### src/rtl/dram_portb_arbiter.sv
// Port-B arbiter for the shared 128-bit system memory.
// Round-robin among up to four requesters, with a bounded burst lock.
// Read responses are steered back to the issuing requester after RD_LAT cycles.
module dram_portb_arbiter #(
  parameter int NUM_REQ  = 4,
  parameter int ADDR_W   = 20,
  parameter int RD_LAT   = 2,
  parameter int LOCK_MAX = 16
) (
  input  logic                    pll_core_cpuclk,
  input  logic                    pad_cpu_rst_b,
  input  logic [NUM_REQ-1:0]      req_valid,
  output logic [NUM_REQ-1:0]      req_ready,
  input  logic [NUM_REQ-1:0]      req_lock,
  input  logic [NUM_REQ*16-1:0]   req_wen,
  input  logic [NUM_REQ*ADDR_W-1:0] req_addr,
  input  logic [NUM_REQ*128-1:0]  req_wdata,
  output logic [NUM_REQ-1:0]      rsp_valid,
  output logic [127:0]            rsp_data,
  output logic [ADDR_W-1:0]       dram1_portb_addr,
  output logic [127:0]            dram1_portb_din,
  output logic [15:0]             dram1_portb_wen,
  input  logic [127:0]            dram1_portb_dout
);

  localparam int ID_W  = 2;
  localparam int CNT_W = 5;

  logic [ID_W-1:0]  ptr;
  logic             lock_active;
  logic [ID_W-1:0]  lock_id;
  logic [CNT_W-1:0] lock_cnt;
  logic [CNT_W-1:0] cnt_nxt;

  logic             gnt_any;
  logic [ID_W-1:0]  gnt_id;
  logic [ID_W-1:0]  cand;
  logic [NUM_REQ-1:0] gnt;
  logic             beat_lock;
  logic             beat_read;

  logic [RD_LAT-1:0] tag_v;
  logic [ID_W-1:0]   tag_id [RD_LAT];

  function automatic logic [ID_W-1:0] next_id(input logic [ID_W-1:0] x);
    return (x == ID_W'(NUM_REQ-1)) ? '0 : x + 1'b1;
  endfunction

  // Pick the winner: the lock owner only while locked, otherwise first valid from ptr upward.
  always_comb begin
    gnt_any = 1'b0;
    gnt_id  = '0;
    cand    = ptr;
    if (lock_active) begin
      gnt_any = req_valid[lock_id];
      gnt_id  = lock_id;
    end else begin
      for (int k = 0; k < NUM_REQ; k++) begin
        if (!gnt_any && req_valid[cand]) begin
          gnt_any = 1'b1;
          gnt_id  = cand;
        end
        cand = next_id(cand);
      end
    end
  end

  // One-hot grant and memory port mux; port idles at zero when nothing is accepted.
  always_comb begin
    gnt              = '0;
    dram1_portb_wen  = '0;
    dram1_portb_addr = '0;
    dram1_portb_din  = '0;
    beat_lock        = 1'b0;
    for (int i = 0; i < NUM_REQ; i++) begin
      if (gnt_any && (gnt_id == ID_W'(i))) begin
        gnt[i]           = 1'b1;
        dram1_portb_wen  = req_wen[i*16 +: 16];
        dram1_portb_addr = req_addr[i*ADDR_W +: ADDR_W];
        dram1_portb_din  = req_wdata[i*128 +: 128];
        beat_lock        = req_lock[i];
      end
    end
  end

  assign req_ready = gnt;
  assign beat_read = gnt_any && (dram1_portb_wen == '0);
  assign cnt_nxt   = (lock_active ? lock_cnt : '0) + 1'b1;

  // Pointer and lock state; a lock ends on an unlocked beat or when the beat count hits LOCK_MAX.
  always_ff @(posedge pll_core_cpuclk or negedge pad_cpu_rst_b) begin
    if (!pad_cpu_rst_b) begin
      ptr         <= '0;
      lock_active <= 1'b0;
      lock_id     <= '0;
      lock_cnt    <= '0;
    end else if (gnt_any) begin
      if (beat_lock && (cnt_nxt < CNT_W'(LOCK_MAX))) begin
        lock_active <= 1'b1;
        lock_id     <= gnt_id;
        lock_cnt    <= cnt_nxt;
      end else begin
        lock_active <= 1'b0;
        lock_cnt    <= '0;
        ptr         <= next_id(gnt_id);
      end
    end
  end

  // Read tag pipeline, aligned with the memory's read latency.
  always_ff @(posedge pll_core_cpuclk or negedge pad_cpu_rst_b) begin
    if (!pad_cpu_rst_b) begin
      tag_v <= '0;
      for (int i = 0; i < RD_LAT; i++) tag_id[i] <= '0;
    end else begin
      tag_v[0]  <= beat_read;
      tag_id[0] <= gnt_id;
      for (int i = 1; i < RD_LAT; i++) begin
        tag_v[i]  <= tag_v[i-1];
        tag_id[i] <= tag_id[i-1];
      end
    end
  end

  // Steer the returning read to its issuer; data is the raw memory output.
  always_comb begin
    rsp_valid = '0;
    for (int i = 0; i < NUM_REQ; i++)
      rsp_valid[i] = tag_v[RD_LAT-1] && (tag_id[RD_LAT-1] == ID_W'(i));
  end

  assign rsp_data = dram1_portb_dout;

endmodule

### config.mk
export PLATFORM = asap7
export DESIGN_NAME = dram_portb_arbiter
export DESIGN_NICKNAME = d
export VERILOG_FILES = /design/src/rtl/dram_portb_arbiter.sv
export SDC_FILE = /design/constraint.sdc
export NUM_CORES = 1
export LEC_CHECK = 0
export BUFFER_PORTS_ARGS = -buffer_cell BUFx4_ASAP7_75t_R
export CORE_AREA = 1 1 35.9 36.1
export CORNER = BC
export CTS_BUF_LIST = BUFx4_ASAP7_75t_R
export CTS_CLUSTER_DIAMETER = 15
export CTS_CLUSTER_SIZE = 16
export DETAILED_ROUTE_END_ITERATION = 8
export DIE_AREA = 0 0 36.9 37.1
export GPL_TIMING_DRIVEN = 0
export PLACE_DENSITY_LB_ADDON = 0.05
export SYNTH_ARGS = -nofsm -noshare
export SYNTH_HDL_FRONTEND = slang
export SYNTH_SLANG_ARGS = --single-unit
### constraint.sdc
# times in ps, capacitances in fF
create_clock -name pll_core_cpuclk -period 330 [get_ports pll_core_cpuclk]
set_clock_uncertainty 5 [all_clocks]
set_input_delay 66 -clock pll_core_cpuclk [delete_from_list [all_inputs] [get_ports pll_core_cpuclk]]
set_output_delay 66 -clock pll_core_cpuclk [all_outputs]
set_load 1 [all_outputs]
Word-level counts from Yosys, hierarchy flattened
Cells that the tools add are included.
{"block": "totals", "ff_bits": 16, "elab_cells": 99, "input_bits": 794}
{"block": "classes", "n_mux": 50, "bitwise": 1, "n_addsub": 5, "order_cmp": 6, "eq_ne": 9, "n_reduce_logical": 21}
{"operator": "two-way mux 128 bit", "n": 4}
{"operator": "two-way mux 20 bit", "n": 4}
{"operator": "two-way mux 16 bit", "n": 4}
{"operator": "two-way mux 1 bit", "n": 22}
{"operator": "two-way mux 2 bit", "n": 9}
{"operator": "zero test 16 bit", "n": 1}
{"operator": "< comparator 2 x 3 -> 1 bit, second input constant", "n": 5}
{"operator": "== test 2 bit, second input constant", "n": 7}
{"operator": "logical AND 1 bit", "n": 13}
{"operator": "binary-select mux 1 bit (select 2 bit)", "n": 5}
{"operator": "two-way mux 5 bit", "n": 2}
{"operator": "adder 2 x 1 -> 2 bit, second input constant", "n": 4}
{"operator": "adder 5 x 1 -> 5 bit, second input constant", "n": 1}
{"operator": "< comparator 5 bit, second input constant", "n": 1}
{"operator": "== test 2 x 1 -> 1 bit, second input constant", "n": 2}
{"operator": "zero test 2 bit", "n": 2}
{"operator": "AND reduction 2 bit", "n": 2}
{"operator": "zero test 1 bit", "n": 3}
{"operator": "inverter 1 bit", "n": 1}

Longest topological paths before layout
{"block": "depth", "depth_word": 25, "mapped_depth": 13, "mapped_depth_nobuf": 9}

Least setup slack after synthesis
OpenSTA, ideal clock, no wires.
{"block": "synth_path", "path_kind": "input to output", "startpoint": "input port req_valid[3]", "endpoint": "output port dram1_portb_addr[14]", "cell_stages": 10, "setup_slack_ps": -14.5, "n_path_buf": 3, "arrival_time_ps": 273.5, "cell_sequence": "BUFx3 > INVx2 > OA211x2 > OAI21x1 > INVx1 > OR3x1 > NOR2x2 > BUFx3 > BUFx2 > AO221x1"}
{"block": "synth_between", "elab_chain_cells": 22}
{"element": "start: declaration", "line": "12", "source": "input logic [NUM_REQ-1:0] req_valid,"}
{"element": "binary-select mux 1 bit (select 2 bit)", "line": "59", "source": "if (!gnt_any && req_valid[cand]) begin"}
{"element": "two-way mux 1 bit (not written as such)", "line": "59"}
{"element": "two-way mux 1 bit", "line": "59"}
{"element": "two-way mux 1 bit", "line": "54", "source": "if (lock_active) begin"}
{"element": "zero test 1 bit", "line": "59"}
{"element": "logical AND 1 bit", "line": "59"}
{"element": "two-way mux 1 bit", "line": "59"}
{"element": "two-way mux 1 bit", "line": "54"}
{"element": "[... 4 more ...]"}
{"element": "zero test 1 bit", "line": "59"}
{"element": "logical AND 1 bit", "line": "59"}
{"element": "two-way mux 2 bit", "line": "59"}
{"element": "two-way mux 2 bit", "line": "54"}
{"element": "zero test 2 bit", "line": "76", "source": "if (gnt_any && (gnt_id == ID_W'(i))) begin"}
{"element": "logical AND 1 bit", "line": "76"}
{"element": "two-way mux 20 bit (3 in series)", "line": "76"}
{"element": "two-way mux 20 bit (*)", "line": "76"}
{"element": "end: declaration", "line": "20", "source": "output logic [ADDR_W-1:0] dram1_portb_addr,"}
Every way passes the cells marked *; elsewhere a longest branch is shown, timed or not. The select of a mux whose other input is x is not followed.

Worst setup path after layout
{"block": "layout_path", "startpoint": "register ptr[1]", "endpoint": "output port dram1_portb_addr[10]"}
{"block": "layout_between", "elab_chain_cells": 22}
{"element": "start: declaration", "line": "29", "source": "logic [ID_W-1:0] ptr;"}
{"element": "start signal: assignment", "line": "105", "source": "ptr <= next_id(gnt_id);"}
{"element": "branches (longest 21 deep; another with adder 2 x 1 -> 2 bit)"}
{"element": "two-way mux 20 bit (*)", "line": "76"}
Mark *: on every way between the ends. The select of a mux whose other input is x is not followed.

==> impl_metrics.py <==
metrics = {
    "floorplanning": {
        "initial_utilization_pct": 7.43,
        "rows": 129,
        "die_x_um": 36.9,
        "core_area_um2": 1210,
        "die-area_um2": 1370,
        "fp.dieH_um": 37.1,
        "ioPinCount": 1094,
    },
    "worst_setup_path": {
        "rr_endpoint": "tag_v[0]$_DFF_PN0_",
        "worst_ep_arrival_time_ps": 343,
        "required_ps": 259,
        "cp-end-kind": "output pin",
        "crit_type": "flip-flop to output pin",
        "critPathLaunchType": "flip-flop",
        "reg2reg_from": "ptr[1]$_DFFE_PN0P_",
        "reg2regPathDepth": 13,
        "r2r_slack_ps": 1,
        "cp_max_fo": 6,
    },
    "sta": {
        "final-hold-violation-count": 0,
        "drv_slew": 0,
        "period_share_pct": 126,
        "fin_crit_ps": 414,
        "layout_setup_ws_ps": -84.4,
        "slew-limit-headroom_pct": 81.3,
        "setup-violations-final": 168,
        "rsz0062_at_grt": "true",
        "tightest_slew_ps": 60.0,
        "max_freq_ghz": 2.41,
    },
    "global_route": {
        "grt_usage_pct": 10.4,
        "use_m2_pct": 18.3,
        "first_global_vias": 14800,
        "m3_usage_pct": 18.1,
        "grt_first_pass_wirelength_um": 15200,
        "overflow": 0,
        "busiest_layer": "M2",
        "use_m4_pct": 8.52,
        "grt_max_degree": 16,
    },
    "outcome": {
        "violations": "setup timing",
        "status": "finished with violations",
    },
    "place": {
        "place.detailed.hpwl_um": 10900,
        "dpl_cell_area_um2": 199,
        "place_ws_ps": -114,
        "numPortBuffers": 964,
        "routabilityCongestion": 0.631,
        "dp.cells": 2092,
    },
    "synthesis": {
        "synth_most_common_cell": "BUFx2",
        "yosys-top-cells-count": "190 x BUFx2, 151 x AO32x1, 148 x AO221x1",
        "ys_seq_area_share_pct": 6.31,
        "syn_inst": 791,
        "yosys-top-cells-area": "AO221x1 24%, AO32x1 20%, BUFx2 15%, DFFASRHQNx1 6.3%, OA31x2 5.3%",
        "ys_async_sr_fraction_pct": 100,
        "netlist_area_um2": 90.2,
        "synth.top_cell.area_share_pct": 23.9,
        "synth_cell_type_count": 41,
        "yosysWarnings": 1,
        "avgSynthCellArea_um2": 0.114,
        "yosysTopAreaCell": "AO221x1",
        "ys_seq_elements": 15,
        "synthFlopType": "DFFASRHQNx1",
    },
    "finish": {
        "area_delta_synth_final_pct": 143,
        "n_antenna_cell": 0,
        "layout.nets": 2649,
        "drive_gt1_share_pct": 73.5,
        "layoutNonFillerInstCount": 2177,
        "final_util_pct": 18.0,
        "design_area_um2": 219,
    },
    "detailed_routing": {
        "vias_per_cell": 7.44,
        "drt_first_iter_violations": 499,
        "postRouteAntennaNets": 0,
        "drc": 0,
        "detail_route.first_pass.iterations": 4,
        "routed_wl_um": 12600,
        "vias": 16200,
        "wire_per_inst_um": 5.80,
    },
    "clock_network": {
        "htree_levels": 1,
        "cts_buffers": 3,
        "clockBufferDepth": 2,
        "clock_latency_ps": 38,
        "cts_tree": "built",
        "cts-root-buf": "BUFx4",
        "cts.reportedPaths.clkPinSlew_ps": 15,
        "cts.sink_count": 15,
    },
    "min_path": {
        "min_path_type": "input pin to asynchronous set/reset pin",
    },
    "run": {
        "maxCapViolCount": 0,
    },
}
==> through the flow <==
step	hold WS, ps	setup TNS, ps
after floorplan	25.8	0
after global placement	27.3	-14482
after detailed placement	26.6	-14550
after CTS	25.5	-12525
after global routing	26.0	-14415
final	26.0	-12229
==> critical path, cell delays in order (launching register included) <==
cell	delay, ps
DFFASRHQNx1	54
BUFx3	21
INVx3	7
AO21x1	16
AO221x2	26
AND3x4	24
INVx4	7
OR3x2	27
NOR2x2	11
BUFx6f	16
BUFx12f	20
BUFx12f	16
AO221x1	25
BUFx4f	15
==> state kept, by name, indices dropped and copies added, names as in the netlist <==
| name | cells |
|---|---|
| lock_id | 2 |
| tag_id | 4 |
| lock_cnt | 4 |
| lock_active | 1 |
| ptr | 2 |
| tag_v | 2 |
==> worst max path at each step <==
stage,cells after the start,slack [ps],end,from
2_1_floorplan,11,0.005,dram1_portb_addr[11],req_valid[0]
3_3_place_gp,12,-114,dram1_portb_din[7],req_valid[2]
3_5_place_dp,12,-114,dram1_portb_din[7],req_valid[2]
4_1_cts,11,-83,dram1_portb_addr[10],ptr[1]$_DFFE_PN0P_
5_1_grt,13,-97,dram1_portb_din[98],ptr[1]$_DFFE_PN0P_
6_report,13,-84,dram1_portb_addr[10],ptr[1]$_DFFE_PN0P_
==> cell type report <==
class,instances,area [µm²]
repair buffers,1045,112
plain buffers,229,24.8
flip-flops and latches,15,5.69
tie cells,15,0.656
clock buffers,4,0.408
well taps,323,9.42
multi-input cells,495,63.3
inverters,51,2.65
fillers,5356,994
==> cells by family (layout without fill, tap and decap cells) <==
kind of cell              count (synthesis)  in the layout  synth area share (%)
DFF                                      15             15                  6.31
AOI/OAI and AO/OA                       397            397                  58.2
and+or+nand+nor                          95             96                  10.7
buffers and inverters                   281           1329                  24.4
other                                     1             15                0.0485
xor gates and xnor gates                  2              2                 0.356
==> per-layer routing <==
metal  up-vias  wire, µm
M3        1661      5040
M7           -         0
M2        8527      4000
M4         621      2120
M1        5366         -
M5           8      1480
M6           4         0
==> cells in the final DEF, fill, tap and decap left out, types with 15 or more instances in the layout <==
cell         instances
BUFx6f              37
OAI21x1             23
BUFx4f             129
AND3x1              15
BUFx12f             53
AO32x1             151
BUFx3               61
AO21x1              17
BUFx4              845
AO221x1            148
DFFASRHQNx1         15
TIEHIx1             15
BUFx2              153
OA31x2              22
INVx1               36
AND4x1              29
==> what timing repair did <==
item	in CTS	in global routing
hold buffers	0	0
pin swaps	62	83
endpoints found under the setup margin	168	170
resized for setup	270	100
cloned	20	6
setup buffers	44	18
Power is left out: the tool's default activity adds up to more than one toggle a clock period on the data nets, which glitch-free logic cannot reach.
